**config.mk**
```make
export PLATFORM = ihp-sg13g2
export DESIGN_NAME = stepgen_bank
export DESIGN_NICKNAME = d
export VERILOG_FILES = /design/src/rtl/remora_pkg.sv /design/src/rtl/stepgen_channel.sv /design/src/rtl/stepgen_bank.sv
export SDC_FILE = /design/constraint.sdc
export NUM_CORES = 2
export LEC_CHECK = 0
export BUFFER_PORTS_ARGS = -buffer_cell sg13g2_buf_4
export CORE_AREA = 22 22 513 418
export CTS_CLUSTER_SIZE = 5
export DETAILED_ROUTE_END_ITERATION = 16
export DIE_AREA = 0 0 535 440
export RECOVER_POWER = 50
export SLEW_MARGIN = 20
export SYNTH_ARGS = -nofsm -noshare
export SYNTH_HDL_FRONTEND = slang
export SYNTH_SLANG_ARGS = --single-unit
```
**constraint.sdc**
```tcl
create_clock -name clk -period 2.86 [get_ports clk]
set_input_delay 0.429 -clock clk [delete_from_list [all_inputs] [get_ports clk]]
set_output_delay 0.429 -clock clk [all_outputs]
set_load 0.03 [all_outputs]
```
**src/rtl/remora_pkg.sv**
```systemverilog
// Shared constants and types for the remora step/dir generator bank.
package remora_pkg;

    localparam int   JOINT_W = 32;
    localparam logic DIR_POS = 1'b1;

    typedef enum logic [1:0] {IDLE, SETUP, HIGH, LOW} sg_state_t;

    // Counter width able to hold 0..max(a,b)-1, never narrower than one bit.
    function automatic int cnt_width(input int a, input int b);
        int m;
        m = (a > b) ? a : b;
        return (m < 2) ? 1 : $clog2(m);
    endfunction

endpackage

```
**src/rtl/stepgen_channel.sv**
```systemverilog
// One step/dir channel: command shadow, phase accumulator, one-deep request latch,
// pulse-shaping FSM and signed step-count feedback.
module stepgen_channel
    import remora_pkg::*;
#(
    parameter int PULSE_LEN = 16,
    parameter int DIR_SETUP = 16,
    parameter int CNT_W     = 4
) (
    input  logic               clk,
    input  logic               rst,
    input  logic               cmd_valid,
    input  logic [JOINT_W-1:0] freq_cmd,
    input  logic               run,
    output logic [JOINT_W-1:0] feedback,
    output logic               step,
    output logic               dir,
    output logic               overrun
);

    logic [JOINT_W-1:0] shadow, acc, mag, fb_nxt;
    logic [JOINT_W:0]   sum;
    logic               carry, req_dir, pending, pend_dir, pend_eff;
    logic               consume, take, step_nxt, dir_nxt;
    sg_state_t          state, state_nxt;
    logic [CNT_W-1:0]   cnt, cnt_nxt;

    // Two's-complement negate of -2^31 wraps to 2^31, which is the correct magnitude.
    assign mag      = shadow[JOINT_W-1] ? (~shadow + JOINT_W'(1)) : shadow;
    assign sum      = {1'b0, acc} + {1'b0, mag};
    assign carry    = run & sum[JOINT_W];
    assign req_dir  = ~shadow[JOINT_W-1];
    assign pend_eff = pending & run;

    // NOTE: sequential state uses non-blocking (<=) so every flop samples pre-edge values.
    always_ff @(posedge clk) begin
        if (rst) begin
            state <= IDLE;
            cnt   <= '0;
        end else begin
            state <= state_nxt;
            cnt   <= cnt_nxt;
        end
    end

    // NOTE: every signal written here gets a default first, otherwise a latch is inferred.
    always_comb begin
        state_nxt = state;
        cnt_nxt   = cnt;
        take      = 1'b0;
        case (state)
            IDLE:  take = 1'b1;
            SETUP: begin
                if (!pend_eff) begin
                    state_nxt = IDLE;
                end else if (cnt == CNT_W'(DIR_SETUP - 1)) begin
                    state_nxt = HIGH;
                    cnt_nxt   = '0;
                end else begin
                    cnt_nxt = cnt + CNT_W'(1);
                end
            end
            HIGH: begin
                if (cnt == CNT_W'(PULSE_LEN - 1)) begin
                    state_nxt = LOW;
                    cnt_nxt   = '0;
                end else begin
                    cnt_nxt = cnt + CNT_W'(1);
                end
            end
            LOW: begin
                if (cnt == CNT_W'(PULSE_LEN - 1)) begin
                    state_nxt = IDLE;
                    take      = 1'b1;
                end else begin
                    cnt_nxt = cnt + CNT_W'(1);
                end
            end
        endcase
        // The last LOW cycle doubles as an IDLE cycle so back-to-back steps sustain 2*PULSE_LEN.
        if (take && pend_eff) begin
            cnt_nxt   = '0;
            state_nxt = (pend_dir == dir) ? HIGH : SETUP;
        end
    end

    always_comb begin
        consume  = (state_nxt == HIGH) && (state != HIGH);
        step_nxt = (state_nxt == HIGH);
        dir_nxt  = ((state_nxt == SETUP) && (state != SETUP)) ? pend_dir : dir;
        fb_nxt   = feedback;
        if (consume)
            fb_nxt = feedback + ((dir == DIR_POS) ? JOINT_W'(1) : {JOINT_W{1'b1}});
    end

    always_ff @(posedge clk) begin
        if (rst) begin
            shadow   <= '0;
            acc      <= '0;
            pending  <= 1'b0;
            pend_dir <= 1'b0;
            overrun  <= 1'b0;
            feedback <= '0;
            step     <= 1'b0;
            dir      <= 1'b0;
        end else begin
            if (cmd_valid)
                shadow <= freq_cmd;
            if (run)
                acc <= sum[JOINT_W-1:0];
            // A carry landing on the consume cycle replaces the consumed request.
            if (!run) begin
                pending <= 1'b0;
            end else if (carry) begin
                if (pending && !consume) begin
                    overrun <= 1'b1;
                end else begin
                    pending  <= 1'b1;
                    pend_dir <= req_dir;
                end
            end else if (consume) begin
                pending <= 1'b0;
            end
            feedback <= fb_nxt;
            step     <= step_nxt;
            dir      <= dir_nxt;
        end
    end

endmodule

```
**src/rtl/stepgen_bank.sv**
```systemverilog
// Bank of CHANNELS step/dir generators sharing one command strobe and a global fault stop.
module stepgen_bank
    import remora_pkg::*;
#(
    parameter int CHANNELS  = 5,
    parameter int PULSE_LEN = 16,
    parameter int DIR_SETUP = 16
) (
    input  logic                          clk,
    input  logic                          rst,
    input  logic                          cmd_valid,
    input  logic [CHANNELS*JOINT_W-1:0]   freq_cmd,
    input  logic [CHANNELS-1:0]           enable,
    input  logic                          fault,
    output logic [CHANNELS*JOINT_W-1:0]   feedback,
    output logic [CHANNELS-1:0]           step,
    output logic [CHANNELS-1:0]           dir,
    output logic [CHANNELS-1:0]           overrun
);

    localparam int CNT_W = cnt_width(PULSE_LEN, DIR_SETUP);

    for (genvar n = 0; n < CHANNELS; n++) begin : g_ch
        stepgen_channel #(
            .PULSE_LEN (PULSE_LEN),
            .DIR_SETUP (DIR_SETUP),
            .CNT_W     (CNT_W)
        ) u_ch (
            .clk       (clk),
            .rst       (rst),
            .cmd_valid (cmd_valid),
            .freq_cmd  (freq_cmd[n*JOINT_W +: JOINT_W]),
            .run       (enable[n] & ~fault),
            .feedback  (feedback[n*JOINT_W +: JOINT_W]),
            .step      (step[n]),
            .dir       (dir[n]),
            .overrun   (overrun[n])
        );
    end

endmodule

```
== Word-level counts from Yosys, hierarchy flattened ==
Index checks and enable logic that the tools add are counted.
Word-level totals
  bits in latches: 0
  logic and storage cells: 326
  output and inout port bits: 175
  register bits after elaboration: 535
  input port bits: 169
  memories kept: 0
  memory bits (read-only): 0
  memory bits (writable): 0
Operators by class
  order comparisons: 0
  bitwise logic cells: 36
  add/sub/neg operators: 20
  reduce and logical (&&, ||, !) cells: 70
  equal/unequal tests: 60
  mux-type cells: 90
  $mul: 0
  divide/modulo/power cells: 0
  shifts and indexed selects: 0
Operators with widths (count)
  $mux 32: 10
  $add 32x32->33: 5
  $add 32x1->32 const B: 5
  $add 32x32->32: 5
  $not 32->32: 5
  $mux 2: 30
  $mux 4: 15
  $pmux 4 s3: 5
  $reduce_and 3->1: 15
  $eq 2x2->1 const B: 15
  $ne 2x2->1 const B: 15
  $pmux 2 s3: 5
  $add 4x1->4 const B: 5
  $eq 2x1->1 const B: 10
  $eq 4x4->1 const B: 5
  $logic_and 1x1->1: 20
  $mux 1: 20
  $ne 2x1->1 const B: 10
  $reduce_or 2->1: 10
  $not 1->1: 16
  $and 1x1->1: 15
  $reduce_bool 3->1: 5
  $logic_not 2->1: 5
  $pmux 1 s2: 5
  other kinds (4): 20

== Longest topological paths before layout ==
  depth in word-level cells: 12
  mapped depth: 28
  depth with buffers taken out: 18

== Modules after synthesis ==
From an unflattened synthesis, not the netlist that was laid out.
Unflattened totals
  cells, all modules: 5960
  area, all modules: 78236.1 sq um
By module, submodules not included
  stepgen_channel at g_ch[0].u_ch ...: seq. area each 5241.8 sq um, area an instance 15634.2 sq um, times used 4, cells each 1189
  stepgen_channel at g_ch[4].u_ch: seq. area each 5241.8 sq um, area an instance 15654.1 sq um, times used 1, cells each 1199
  stepgen_bank: seq. area each 0.0 sq um, area an instance 45.4 sq um, times used 1, cells each 5

== Least setup slack after synthesis ==
No wires, ideal clock.
  path kind: register -> register
  start point: register g_ch[2].u_ch.shadow[0]
  end point: register g_ch[2].u_ch.pend_dir
  data required time: 2.738 ns
  arrival: 2.947 ns
  library setup time: 0.122 ns
  path slack: -0.209 ns
  clock period less this slack: 3.069 ns
  path buffers: 8
  stages on the path, launching flop included: 26
  cells stage by stage: dfrbpq_1 buf_8 nor4_2 nand4_1 buf_4 nor4_2 buf_4 nand4_1 buf_4 or4_1 buf_1 o21ai_1 xor2_1 and2_1 buf_2 nand3b_1 o21ai_1 nor3_2 o21ai_1 and3_1 buf_4 a21oi_2 or4_1 buf_2 nand4_1 mux2_1
Between the ends
  cells in the longest elaborated chain, start to end: 6
Ends and longest elaborated chain
  start, declared: line stepgen_channel.sv:21  | logic [JOINT_W-1:0] shadow, acc, mag, fb_nxt;
  start signal, assigned: line stepgen_channel.sv:108  | shadow <= freq_cmd;
  $not 32->32: line stepgen_channel.sv:29  | assign mag = shadow[JOINT_W-1] ? (~shadow + JOINT_W'(1)) : shadow;
  $add 32x1->32: line stepgen_channel.sv:29
  $mux 32 (*): line stepgen_channel.sv:29
  $add 32x32->33 (*): line stepgen_channel.sv:30  | assign sum = {1'b0, acc} + {1'b0, mag};
  $and 1x1->1 (*): line stepgen_channel.sv:31  | assign carry = run & sum[JOINT_W];
  $reduce_and 3->1 (no source line) (*)
  end signal, assigned: line stepgen_channel.sv:119  | pend_dir <= req_dir;
  end, declared: line stepgen_channel.sv:23  | logic carry, req_dir, pending, pend_dir, pend_eff;
Mark *: on every way between the ends. The rest lies on a longest branch, timed or not.
A chain may end at the register's enable or synchronous reset.

== Final worst setup path ==
  start point: register g_ch[1].u_ch.feedback[2]
  end point: register g_ch[1].u_ch.feedback[7]
Between the ends
  cells in the longest elaborated chain, start to end: 1
Ends and longest elaborated chain
  start, declared: line stepgen_channel.sv:15  | output logic [JOINT_W-1:0] feedback,
  start signal, assigned: line stepgen_channel.sv:124  | feedback <= fb_nxt;
  $add 32x32->32: line stepgen_channel.sv:93  | fb_nxt = feedback + ((dir == DIR_POS) ? JOINT_W'(1) : {JOINT_W{1'b1}});
Every way passes these cells.

==> impl_metrics.ini <==
[outcome]
status = finished, violations left
violations_in_the_final_reports = max-fanout violations, negative setup slack

[setup_path]
critPathLaunch = g_ch[1].u_ch.feedback[2]$_SDFFE_PP0P_
cp-end-kind = flop
cpPeakStageDelay_ns = 0.18
timing.rr.start = g_ch[1].u_ch.feedback[2]$_SDFFE_PP0P_
reg2reg_to = g_ch[1].u_ch.feedback[7]$_SDFFE_PP0P_
cpMaxStageDelayCell = sg13g2_dfrbpq_1
crit_type = flop to flop
crit_path_frequent_cell = sg13g2_buf_1
regToRegSetupSlack_ns = -0.31
worst-r2r-cell-count = 35
critPathArrivalTime_ns = 3.40
critical_path_peak_fanout = 3
crit_path_start_kind = flop
worst_setup_path_endpoint = g_ch[1].u_ch.feedback[7]$_SDFFE_PP0P_
data_required_time_at_the_worst_endpoint_ns = 3.10

[synthesis]
post_synthesis_cell_count = 5916
synth_largest_type_area_fraction_pct = 34.1
ys.warnings.count = 1
synth_area_um2 = 76800
synthDominantAreaCellType = sg13g2_dfrbpq_1
yosysUniqueCellTypes = 37
syn_avg_cell_area_um2 = 13.0
synth-seq-cells = 535
synthTopCellsByArea = sg13g2_dfrbpq_1 34%, sg13g2_xnor2_1 9.4%, sg13g2_nor2_1 7.6%, sg13g2_buf_1 6.5%, sg13g2_a21oi_1 5.5%
synth_sequential_area_ratio_pct = 34.1
dominantRegCellSynth = sg13g2_dfrbpq_1

[drt]
routed_wirelength_normalized_by_instance_count_um = 22.7
vias = 41300
post-route-drc-count = 0
drt.antenna.violating_nets = 0
metal4_wirelength_um = 4610
metal2_wire_length_um = 82600
detail_route.wirelength_um = 167000
wl_metal3_um = 80000
viasPerCell = 5.62
initialDrtViolationCount = 1915
drt_pass_1_iters = 5

[clock_tree]
cts_buffer_depth = 3
post_cts_hold_buffer_count = 0
cts.root.buffer_cell = sg13g2_buf_16
clkSlewWorstSetupHoldPaths_ns = 0.02
tritoncts = done
clock_sink_count = 535
clock_latency_ns = 0.37
cts_max_level = 4
numCtsBuffers = 124

[floorplanning]
dieArea_um2 = 235000
initial_cell_density_of_the_core_pct = 39.8
ios = 344
floorplan.die.width_um = 535
placement_rows = 104
core_area_um2 = 193000
dieHeight_um = 440
floorplan.tapcells = 0

[sta]
timing.final.hold_violations = 0
setup_viol = 51
period_needed_ns = 3.17
clock.fmax_ghz = 0.316
worst_slew_pin_slew_ns = 0.455
maxSlewHeadroom_pct = 81.8
drv_fanout = 1
fin_ws_ns = -0.306
fin_skew_ns = 0.00945
period_share_pct = 111
unrepaired_setup_endpoints_after_global_routing = true
slew_viol_final = 0
setup_total_negative_slack_ns = -5.93

[grt]
grt_first_pass_wirelength_um = 258000
global_route.overflow_total = 0
grt_antenna_before_repair = 0
grt_max_degree = 17
global_route.usage.metal3_pct = 15.8
grt_util_metal2_pct = 19.5
total_grt_usage_pct = 8.79
gr-max-usage-layer = Metal2
grt_pass1_vias = 40800
global_route.usage.metal4_pct = 0.189

[placed_design]
hpwl_um = 127000
dp_worst_setup_slack_ns = -0.279
gp_congestion = 0.548
portBuffers = 343
place.detailed.instances = 6945

[finish]
antenna_cells = 0
area.growth.synth_to_final_pct = 24.0
fillCellCount = 11500
final_nets = 7524
final-instance-count-excl-fill = 7358
fin_util_pct = 49.4
post_route_cells_drive_above_1_share_pct = 9.95

[pwr]
power.density_nw_per_um2 = 235
p_leak_nw = 6610
power.ir.vdd_worst_uv = 15600

[flow_run]
drv.max_cap_violation_count = 0

[min_path]
hold_path.class = input pin to flop
==> critical path, delay by kind of cell, from the launching register on <==
kind	cells	cell delay [ns]
buffers and inverters	28	2.00
AO/OA/AOI/OAI	3	0.39
AND/OR/NAND/NOR	3	0.34
flip-flops	1	0.18
XOR/XNOR	1	0.11
==> flip-flops by register name, summed over array words and instances, names as in the netlist <==
signal,cells
g_ch.u_ch.pending,5
g_ch.u_ch.cnt,20
g_ch.u_ch.feedback,160
g_ch.u_ch.overrun,5
g_ch.u_ch.state,10
g_ch.u_ch.dir,5
g_ch.u_ch.step,5
g_ch.u_ch.acc,160
g_ch.u_ch.shadow,160
g_ch.u_ch.pend_dir,5
==> cell type report <==
type                    count  area, µm²  area share, %
flip-flops and latches    535      26300           27.6
repair buffers           1578      14000           14.7
tie cells                 535       3880           4.08
multi-input cells        4364      44100           46.3
clock buffers             129       5850           6.14
inverters                 217       1190           1.25
==> stage by stage <==
stage	instance area [µm²]	hold WS, ns	power, mW
after detailed placement	86700	0.289	12.8
after global routing	95200	0.0924	23.1
after global placement	86700	0.281	12.8
after floorplan	80700	0.260	12.2
after CTS	94100	0.112	22.4
final	95200	0.238	22.4
==> cells in the mapped netlist (60+ instances only) <==
cell             count
sg13g2_xnor2_1     495
sg13g2_nand2b_1    285
sg13g2_xor2_1      154
sg13g2_nand2_1     507
sg13g2_o21ai_1     431
sg13g2_nand4_1      81
sg13g2_buf_1       692
sg13g2_inv_1       215
sg13g2_a22oi_1     101
sg13g2_nor3_1      141
sg13g2_a221oi_1     69
sg13g2_dfrbpq_1    535
sg13g2_a21o_1       78
sg13g2_a21oi_1     467
sg13g2_or2_1        60
sg13g2_nor2_1      808
sg13g2_nand3_1     194
sg13g2_nor2b_1      84
sg13g2_and2_1       99
sg13g2_nor4_1       62
sg13g2_buf_2        79
==> worst min-delay path by stage <==
stage / slack (ns) / endpoint / start / depth (start not counted)
floorplan: 0.26 / g_ch[1].u_ch.overrun$_SDFFE_PP0P_ / g_ch[1].u_ch.overrun$_SDFFE_PP0P_ / 2
global placement: 0.28 / g_ch[0].u_ch.overrun$_SDFFE_PP0P_ / g_ch[0].u_ch.overrun$_SDFFE_PP0P_ / 2
detailed placement: 0.29 / g_ch[0].u_ch.overrun$_SDFFE_PP0P_ / g_ch[0].u_ch.overrun$_SDFFE_PP0P_ / 2
CTS: 0.11 / g_ch[3].u_ch.shadow[0]$_SDFFE_PP0P_ / freq_cmd[96] / 3
global route: 0.09 / g_ch[2].u_ch.shadow[19]$_SDFFE_PP0P_ / freq_cmd[83] / 3
finish: 0.24 / g_ch[2].u_ch.shadow[24]$_SDFFE_PP0P_ / freq_cmd[88] / 3
==> where the power goes <==
group	internal, mW	switching, mW	total (mW)
logic	1.08	1.27	2.35
clock network	6.52	2.86	9.39
registers	10.5	0.181	10.6
total	18.1	4.31	22.4
==> cell families after synthesis <==
group                  synth area share, %
multiplexers                          1.23
buffers and inverters                 9.58
XOR/XNOR                              12.3
AO/OA/AOI/OAI                         14.6
AND/OR/NAND/NOR                       28.1
other                              0.00945
flip-flops                            34.1
==> timing repair <==
item                                    in CTS  in global routing
resized for setup                           85                209
endpoints found under the hold margin        0                  0
setup buffers                              157                187
pin swaps                                  123                208
endpoints found under the setup margin      51                121
==> metal layers <==
| layer | share of wire (%) | up-vias |
|---|---|---|
| Metal5 | 0.0030 | - |
| Metal4 | 2.8 | 2 |
| Metal3 | 48 | 884 |
| Metal2 | 49 | 18300 |
| Metal1 | - | 22100 |
==> layout by cell type, fill, tap and decap left out, types with 52 or more instances in the layout <==
cell                n
sg13g2_nand2_1    486
sg13g2_a21oi_1    424
sg13g2_inv_1      213
sg13g2_nor2b_1     80
sg13g2_xor2_1     154
sg13g2_nor3_1     116
sg13g2_buf_16     130
sg13g2_a221oi_1    69
sg13g2_dfrbpq_1   510
sg13g2_buf_4      243
sg13g2_or2_1       60
sg13g2_o21ai_1    431
sg13g2_tiehi      535
sg13g2_a21o_1      78
sg13g2_nand2b_1   284
sg13g2_a22oi_1    101
sg13g2_xnor2_1    495
sg13g2_nor2_1     767
sg13g2_buf_2      112
sg13g2_mux2_1      52
sg13g2_buf_1     1190
sg13g2_nand4_1     81
sg13g2_nand3_1    194
sg13g2_and2_1      96
No activity file was read; power rests on OpenSTA's default activity.
